## config.mk

```make
export PLATFORM = ihp-sg13g2
export DESIGN_NAME = rf_write_arbiter
export DESIGN_NICKNAME = d
export VERILOG_FILES = /design/src/rtl/rf_pkg.sv /design/src/rtl/rr_arbiter.sv /design/src/rtl/rf_write_arbiter.sv
export SDC_FILE = /design/constraint.sdc
export NUM_CORES = 1
export LEC_CHECK = 0
export ABC_AREA = 1
export BUFFER_PORTS_ARGS = -buffer_cell sg13g2_buf_2
export CAP_MARGIN = 20
export CORE_MARGIN = 20
export CORE_UTILIZATION = 48
export DETAILED_ROUTE_END_ITERATION = 7
export PLACE_DENSITY = 0.81
export SLEW_MARGIN = 20
export SYNTH_ARGS = -nofsm -noshare
export SYNTH_HDL_FRONTEND = slang
export SYNTH_SLANG_ARGS = --single-unit
```

## constraint.sdc

```tcl
create_clock -name clk -period 1.4 [get_ports clk]
set_input_delay 0 -clock clk [delete_from_list [all_inputs] [get_ports clk]]
set_output_delay 0 -clock clk [all_outputs]
set_load 0.05 [all_outputs]
```

## src/rtl/rf_pkg.sv

```systemverilog
// rf_pkg: register-file widths, write record and write-arbiter state encoding
package rf_pkg;
   localparam int RF_AW = 2;
   localparam int RF_DW = 8;
   localparam int RF_NREG = 1 << RF_AW;
   typedef logic [RF_AW-1:0] rf_addr_t;
   typedef logic [RF_DW-1:0] rf_data_t;
   typedef struct packed {
      rf_addr_t addr;
      rf_data_t data;
   } rf_wr_t;
   typedef enum logic [1:0] {EMPTY, ISSUE, HOLD} arb_state_t;
endpackage

```

## src/rtl/rr_arbiter.sv

```systemverilog
// rr_arbiter: combinational round-robin pick of the first request at or after i_ptr
module rr_arbiter #(
   parameter int N = 3,
   localparam int IW = $clog2(N)
) (
   input  logic [N-1:0]  i_req,
   input  logic [IW-1:0] i_ptr,
   output logic [N-1:0]  o_grant,
   output logic [IW-1:0] o_idx,
   output logic          o_any
);
   logic [IW-1:0] w_j;
   always_comb begin
      o_grant = '0;
      o_idx = '0;
      o_any = 1'b0;
      w_j = '0;
      // walk offsets from farthest to nearest so the nearest requester overwrites
      for (int k = N - 1; k >= 0; k--) begin
         w_j = IW'((int'(i_ptr) + k) % N);
         if (i_req[w_j]) begin
            o_grant = '0;
            o_grant[w_j] = 1'b1;
            o_idx = w_j;
            o_any = 1'b1;
         end
      end
   end
endmodule

```

## src/rtl/rf_write_arbiter.sv

```systemverilog
// rf_write_arbiter: round-robin sharing of the register-file write port through a registered issue stage.
// Define RF_ARB_STATS_EN to add stat_sel/stat_count and per-requester saturating accept counters.
module rf_write_arbiter
   import rf_pkg::*;
#(
   parameter int NUM_REQ = 3,
   parameter int DW = RF_DW,
   parameter int AW = RF_AW,
   localparam int IW = $clog2(NUM_REQ),
   localparam int NR = 1 << AW
) (
   input  logic                  clk,
   input  logic                  reset,
   input  logic [NUM_REQ-1:0]    req_valid,
   input  logic [NUM_REQ*AW-1:0] req_addr,
   input  logic [NUM_REQ*DW-1:0] req_data,
   output logic [NUM_REQ-1:0]    req_ready,
   input  logic                  stall,
   output logic                  write_enable,
   output logic [AW-1:0]         write_addr,
   output logic [DW-1:0]         write_data,
   output logic [IW-1:0]         grant_id,
   output logic [NR-1:0]         pending_mask
`ifdef RF_ARB_STATS_EN
   ,
   input  logic [IW-1:0]         stat_sel,
   output logic [7:0]            stat_count
`endif
);
   arb_state_t r_state, w_state_nxt;
   logic [IW-1:0] r_ptr, r_id, w_idx;
   logic [AW-1:0] r_addr;
   logic [DW-1:0] r_data;
   logic [NUM_REQ-1:0] w_grant;
   logic w_any, w_valid, w_acc;

   rr_arbiter #(.N(NUM_REQ)) u_rr (
      .i_req(req_valid),
      .i_ptr(r_ptr),
      .o_grant(w_grant),
      .o_idx(w_idx),
      .o_any(w_any)
   );

   assign w_valid = r_state != EMPTY;
   assign w_acc = w_any & ~stall;
   assign req_ready = (stall | reset) ? '0 : w_grant;
   assign write_enable = w_valid & ~stall;
   assign write_addr = r_addr;
   assign write_data = r_data;
   assign grant_id = r_id;
   assign pending_mask = w_valid ? NR'(1) << r_addr : '0;

   // a stalled entry is kept; otherwise the stage refills or drains every cycle
   always_comb w_state_nxt = stall ? (w_valid ? HOLD : EMPTY) : (w_acc ? ISSUE : EMPTY);

   always_ff @(posedge clk or posedge reset)
      if (reset) begin
         r_state <= EMPTY;
         r_ptr <= '0;
         r_id <= '0;
         r_addr <= '0;
         r_data <= '0;
      end else begin
         r_state <= w_state_nxt;
         if (w_acc) begin
            r_addr <= req_addr[w_idx*AW +: AW];
            r_data <= req_data[w_idx*DW +: DW];
            r_id <= w_idx;
            r_ptr <= (int'(w_idx) == NUM_REQ - 1) ? '0 : w_idx + 1'b1;
         end
      end

`ifdef RF_ARB_STATS_EN
   logic [7:0] r_cnt [NUM_REQ];
   always_ff @(posedge clk or posedge reset)
      if (reset) r_cnt <= '{default: '0};
      else if (w_acc && r_cnt[w_idx] != 8'hFF) r_cnt[w_idx] <= r_cnt[w_idx] + 8'd1;
   assign stat_count = (int'(stat_sel) < NUM_REQ) ? r_cnt[stat_sel] : '0;
`endif
endmodule

```

==> results.toml, run 1 <==
[outcome]
status = "complete, no violations"

[synth]
yosysWarnings = 1
synthTopCellsByArea = "dfrbpq_1, nand2_1, nand3_1"
synth_top_cell_area_share_pct = 38.4
yosys.cell_types.count = 18
synthesis.area_mm2 = 0.00191
synth_cells = 158
ys_ff_latch = 15
ys_seq_area_share_pct = 38.4
postSynthAreaPerCell_um2 = 12.1
yosys.area.top_type = "dfrbpq_1"
syn_nets = 194

[finish]
layout_common_cells = "buf_2, nand2_1, nand3_1"
seq_area_um2 = 738
drive_gt1_share_pct = 34.5
multiInputGateArea_mm2 = 0.00105
finalCoreUtilization_pct = 72.7
antennaDiodeCount = 0
instances_no_fill = 229
final_cell_area_mm2 = 0.00259
nets = 266
n_fill_cell = 188
syn2layout_area_growth_pct = 35.4
layout_commonest_cell = "buf_2"

[floorplanning]
die_h_um = 103
core_area_mm2 = 0.00357
initial_core_util_pct = 53.7
die-area_mm2 = 0.0106
tap_cells = 0
die_width_um = 103
fp-row-count = 15
ios = 56

[clock_tree]
cts_root_buffer = "buf_2"
cts-buffers-inserted = 5
tritoncts = "built"
clk_latency_ns = 0.18
htreeDepth = 2
clock-sinks = 15
cts.path.max_buffers = 2
clk_pin_slew_ns = 0.05

[routing]
via_per_inst = 5.52
drc = 0
routed_wl_um = 5320
drt_iter0_drc = 84
ant_nets = 0
wl_per_cell_um = 23.2
vias = 1263
dr.pass1.iters = 4

[run]
cap_violations = 0

[place]
place.gp.congestion = 0.581
io_buffers = 55
placed_area_mm2 = 0.00243
dp.final_hpwl_um = 4370
placedCellCount = 218

[global_routing]
grt_usage_pct = 7.26
grt_pass1_wl_um = 8450
grt_pass1_vias = 1304
grt_overflow = 0
grt_max_degree = 9
antenna_found_initial = 0

[timing]
maxSlewViolCount = 0
fin_skew_ns = 0.00567
tightestPinTransition_ns = 0.259
hold_viol = 0
period_needed_ns = 1.28
drv_fanout = 0
maxSlewHeadroom_pct = 89.7
fin_crit_sh_pct = 91.1
fmax_mhz = 784
setup_violations = 0

[pwr]
p_leak_nw = 76.8
power_density_mw_per_mm2 = 937
fin_total_pwr_mw = 2.43
peakVddDrop_mv = 8.32

[setup_path]
end_kind = "output pin"
cp.arrival_ns = 1.28
critPathKind = "flip-flop to output pin"
worstPathRequired_ns = 1.40
cp_max_fo = 6
cp-start-kind = "flip-flop"

[hold_path]
hold_class = "primary input to flip-flop"
==> kinds of logic after synthesis <==
group / count (synthesis) / share of synthesized area, %
simple gates: 114 / 49.6
buf+inv: 21 / 7.96
flops: 15 / 38.4
compound gates: 7 / 3.32
xor+xnor: 1 / 0.758
==> final timing paths <==
kind	start	to	cells past startpoint	slack, ns
worst max-delay path	r_ptr[1]$_DFFE_PP0P_	req_ready[2]	9	0.12
worst min-delay path	req_addr[5]	write_addr[1]$_DFFE_PP0P_	3	0.02
worst max register to register	r_ptr[1]$_DFFE_PP0P_	write_data[1]$_DFFE_PP0P_	8	0.15
worst min register to register	grant_id[1]$_DFFE_PP0P_	grant_id[1]$_DFFE_PP0P_	2	0.32
max in group asynchronous	reset	write_data[4]$_DFFE_PP0P_	3	1.05
min in group asynchronous	reset	r_ptr[0]$_DFFE_PP0P_	3	0.27
==> timing repair <==
item / CTS / global route
hold buffers: 1 / 1
resized for setup: 2 / 12
endpoints found under the hold margin: 1 / 1
setup buffers: 1 / 2
setup endpoints to repair: 1 / 7
pin swaps: 1 / 1
==> cell type report <==
| cell class | instances | area share, % |
|---|---|---|
| clock buffers | 5 | 1.75 |
| inverters | 14 | 3.08 |
| multi-input cells | 122 | 40.5 |
| repair buffers | 72 | 26.0 |
| clock inverters | 1 | 0.210 |
| flip-flops and latches | 15 | 28.5 |
==> layer usage <==
layer   wire length [um]  global-route usage (%)
Metal2              2830                    18.9
Metal3              2240                    11.2
Metal4               225                       0
Metal5                20                       0
==> metrics by stage <==
stage                     setup WS (ns)  hold WS, ns  TNS (ns)
final                             0.124       0.0153         0
after global routing           -0.00137     0.000106  -0.00137
after CTS                        0.0213      0.00139         0
after detailed placement          0.140        0.176         0
after global placement            0.212        0.173         0
after floorplan                   0.332       0.0963         0
==> critical path, stage by stage, from the launching register on <==
cell	delay, ns
dfrbpq_2	0.23
xnor2_1	0.18
buf_2	0.14
nand2_1	0.07
inv_1	0.05
nand3_1	0.10
nand2_2	0.09
inv_1	0.08
nor2_2	0.07
buf_8	0.10
==> state kept, by name, summed over array words and instances, names as in the netlist <==
name        flops
r_ptr           2
grant_id        1
write_data      8
r_state         2
write_addr      2
==> Yosys cell counts <==
cell and count:
inv_1 12, nor3_2 1, nand2_2 5, inv_2 2, xnor2_1 1, nor3_1 7, dfrbpq_1 15, nand2b_1 1
nor2_1 7, nand4_1 1, o21ai_1 3, nor2b_1 4, a21oi_1 4, nand3_1 36, buf_4 3, buf_1 4
nor2_2 1, nand2_1 51
==> where the power goes <==
part           internal (mW)  total [mW]  switching, mW
clock                 0.0727       0.170         0.0975
combinational          0.440        1.35          0.909
sequential             0.830       0.910         0.0798
total                   1.34        2.43           1.09
Note: power is estimated with default switching activity, not from simulation.
==> run 2: changes to the inputs <==
- ABC_AREA: 1 -> 0
- CORE_UTILIZATION: 48 -> 50
==> run 2 against run 1 <==
  * Count of clock-buffer cells in the layout unchanged
  * Clock power about the same
  * Via count increased by 9.4%
  * Global-route usage increased by 0.25 points
  * Sequential share of layout area decreased by 2.1 points
  * Clock skew decreased by 0.00067 ns
  * Setup slack improved by 0.037 ns
  * Design area increased by 7.4%
==> results.toml, run 2 <==
[outcome]
status = "complete, no violations"

[pwr]
swShare_pct = 32.4
p_seq_share_pct = 51.2
pwr-share-comb_pct = 36.3
power.switching_mw = 0.442
pwr-share-clk_pct = 12.5
p_leak_nw = 90.5
fin_total_pwr_mw = 1.36
peakVddDrop_mv = 2.46
intPower_mw = 0.921
power_density_mw_per_mm2 = 490

[clock_tree]
cts_hold_buf = 0
clock-sinks = 15
clk_latency_ns = 0.18
clk_pin_slew_ns = 0.05
cts-buffers-inserted = 5
cts_root_buffer = "buf_2"
tritoncts = "built"
cts.path.max_buffers = 2
htreeDepth = 2

[floorplanning]
die_width_um = 107
initial_core_util_pct = 55.7
tap_cells = 0
ios = 56
die_h_um = 107
die-area_mm2 = 0.0114
fp-row-count = 16
core_area_mm2 = 0.00401

[routing]
wl_per_cell_um = 27.5
drc = 0
drt_iter0_drc = 152
metal2_length_um = 3190
vias = 1382
ant_nets = 0
routed_wl_um = 6000
routed-wl-metal3_um = 2520
metal4WireLength_um = 270
dr.pass1.iters = 4
via_per_inst = 6.34

[timing]
fmax_mhz = 807
fin_skew_ns = 0.00499
drv_fanout = 0
tns_ns = 0
maxSlewViolCount = 0
fin_crit_sh_pct = 88.5
rsz0062_at_grt = "no"
period_needed_ns = 1.24
tightestPinTransition_ns = 0.281
maxSlewHeadroom_pct = 88.8
setup_violations = 0
hold_viol = 0

[place]
io_buffers = 55
dp.final_hpwl_um = 4920
place.gp.congestion = 0.520

[global_routing]
grt_pass1_wl_um = 9120
grt_overflow = 0
grt_usage_pct = 7.51
grt_pass1_vias = 1397
antenna_found_initial = 0
grt_max_degree = 9

[synth]
ys_seq_area_share_pct = 33.0
synth_top_cell_area_share_pct = 33.0
ys_ff_latch = 15
synth_common_cells = "nand3b_1, dfrbpq_1, a21oi_1, nor4_1"
syn_nets = 189
synthesis.area_mm2 = 0.00223
synth_most_common_cell = "nand3b_1"
yosys.area.top_type = "dfrbpq_1"
yosys.cell_types.count = 25
synth_cells = 153
yosysWarnings = 1
synthTopCellsByArea = "dfrbpq_1, nand3b_1, a221oi_1"
postSynthAreaPerCell_um2 = 14.6
ys.flop_type = "dfrbpq_1"

[finish]
n_fill_cell = 218
drive_gt1_share_pct = 31.7
syn2layout_area_growth_pct = 24.7
antennaDiodeCount = 0
layout_commonest_cell = "buf_2"
largest_reg_flops = 8
layout_common_cells = "buf_2, nand3b_1, buf_1, dfrbpq_1"
nets = 255

[hold_path]
hold_path_end = "write_data[0]$_DFFE_PP0P_"
hold_class = "primary input to flip-flop"
hold_start = "req_data[16]"
worstHoldPathCells = 4

[setup_path]
worstPathRequired_ns = 1.40
cp_max_fo = 8
end_kind = "output pin"
r2r.worst_path.cells = 5
cp-start-kind = "flip-flop"
critPathKind = "flip-flop to output pin"
cp.arrival_ns = 1.24
rrSetupSlack_ns = 0.22
r2r-end = "write_data[5]$_DFFE_PP0P_"
r2r-start = "r_ptr[0]$_DFFE_PP0P_"

[run]
cap_violations = 0
-- run 2: cell count changes in the layout (fill, tap and decap cells not counted), moves of 4 or more --
| cell | before | now |
|---|---|---|
| a21oi_1 | 4 | 11 |
| nand2_2 | 8 | 0 |
| inv_1 | 13 | 9 |
| nand2_1 | 48 | 2 |
| a221oi_1 | 0 | 10 |
| and2_1 | 0 | 9 |
| nand3_1 | 36 | 1 |
| nor4_1 | 0 | 11 |
| buf_1 | 13 | 17 |
| nand3b_1 | 0 | 31 |
| or4_1 | 0 | 10 |
-- run 2: worst max path at each step --
stage	endpoint	cells after the start	from
2_1_floorplan	req_ready[0]	4	r_ptr[0]$_DFFE_PP0P_
3_5_place_dp	write_data[5]$_DFFE_PP0P_	5	r_ptr[0]$_DFFE_PP0P_
6_report	req_ready[1]	7	r_ptr[0]$_DFFE_PP0P_
5_1_grt	req_ready[1]	7	r_ptr[0]$_DFFE_PP0P_
3_3_place_gp	write_data[0]$_DFFE_PP0P_	5	r_ptr[0]$_DFFE_PP0P_
4_1_cts	req_ready[1]	7	r_ptr[0]$_DFFE_PP0P_
-- run 2: metrics by stage --
stage                     util (%)  worst slack (ns)  cell area (um^2)  instances  hold WS (ns)
final                         69.4             0.161              2780        218         0.136
after global routing          69.4            0.0678              2780        218         0.117
after CTS                     69.4             0.100              2780        218         0.118
after detailed placement      68.1             0.240              2730        212         0.246
after global placement        68.1             0.262              2730        212         0.243
after floorplan                  -             0.262              2230        153         0.122
-- run 2: power groups by stage --
| stage | logic [mW] | clock network (mW) | registers (mW) |
|---|---|---|---|
| 6_report | 0.495 | 0.171 | 0.698 |
| 5_1_grt | 0.530 | 0.203 | 0.701 |
| 2_1_floorplan | 0.243 | 0 | 0.802 |
| 3_5_place_dp | 0.493 | 0 | 0.705 |
| 3_3_place_gp | 0.486 | 0 | 0.701 |
| 4_1_cts | 0.496 | 0.182 | 0.696 |
-- run 2: area by class of cell --
cell class / count / area [um^2] / share of cell area [%]
clock buffers: 5 / 45.4 / 1.63
clock inverters: 1 / 5.44 / 0.196
inverters: 8 / 43.5 / 1.57
multi-input cells: 113 / 1290 / 46.3
flip-flops and latches: 15 / 735 / 26.4
repair buffers: 76 / 664 / 23.9
-- run 2: cells by family after synthesis --
| logic type | Yosys count | synth area share, % |
|---|---|---|
| buffers and inverters | 25 | 9.28 |
| DFF | 15 | 33.0 |
| and+or+nand+nor | 83 | 42.1 |
| AOI/OAI and AO/OA | 30 | 15.6 |
-- run 2: worst max-delay path: stages, from the launching register on --
cell and delay [ns]:
dfrbpq_1 0.24, nand2b_2 0.13, a21o_2 0.14, buf_2 0.13, buf_1 0.10, nand2_1 0.05
nor3_1 0.10, buf_2 0.18
-- run 2: layer usage --
layer,global-route usage [%],up-vias,share of wire [%]
Metal2,20.4,618,53
Metal1,-,712,-
Metal3,10.9,48,42
Metal5,0,-,0.33
Metal4,0,4,4.5
-- run 2: repair_timing --
item,4_1_cts,5_1_grt
resized for setup,0,1
setup buffers,0,0
setup endpoints to repair,0,1
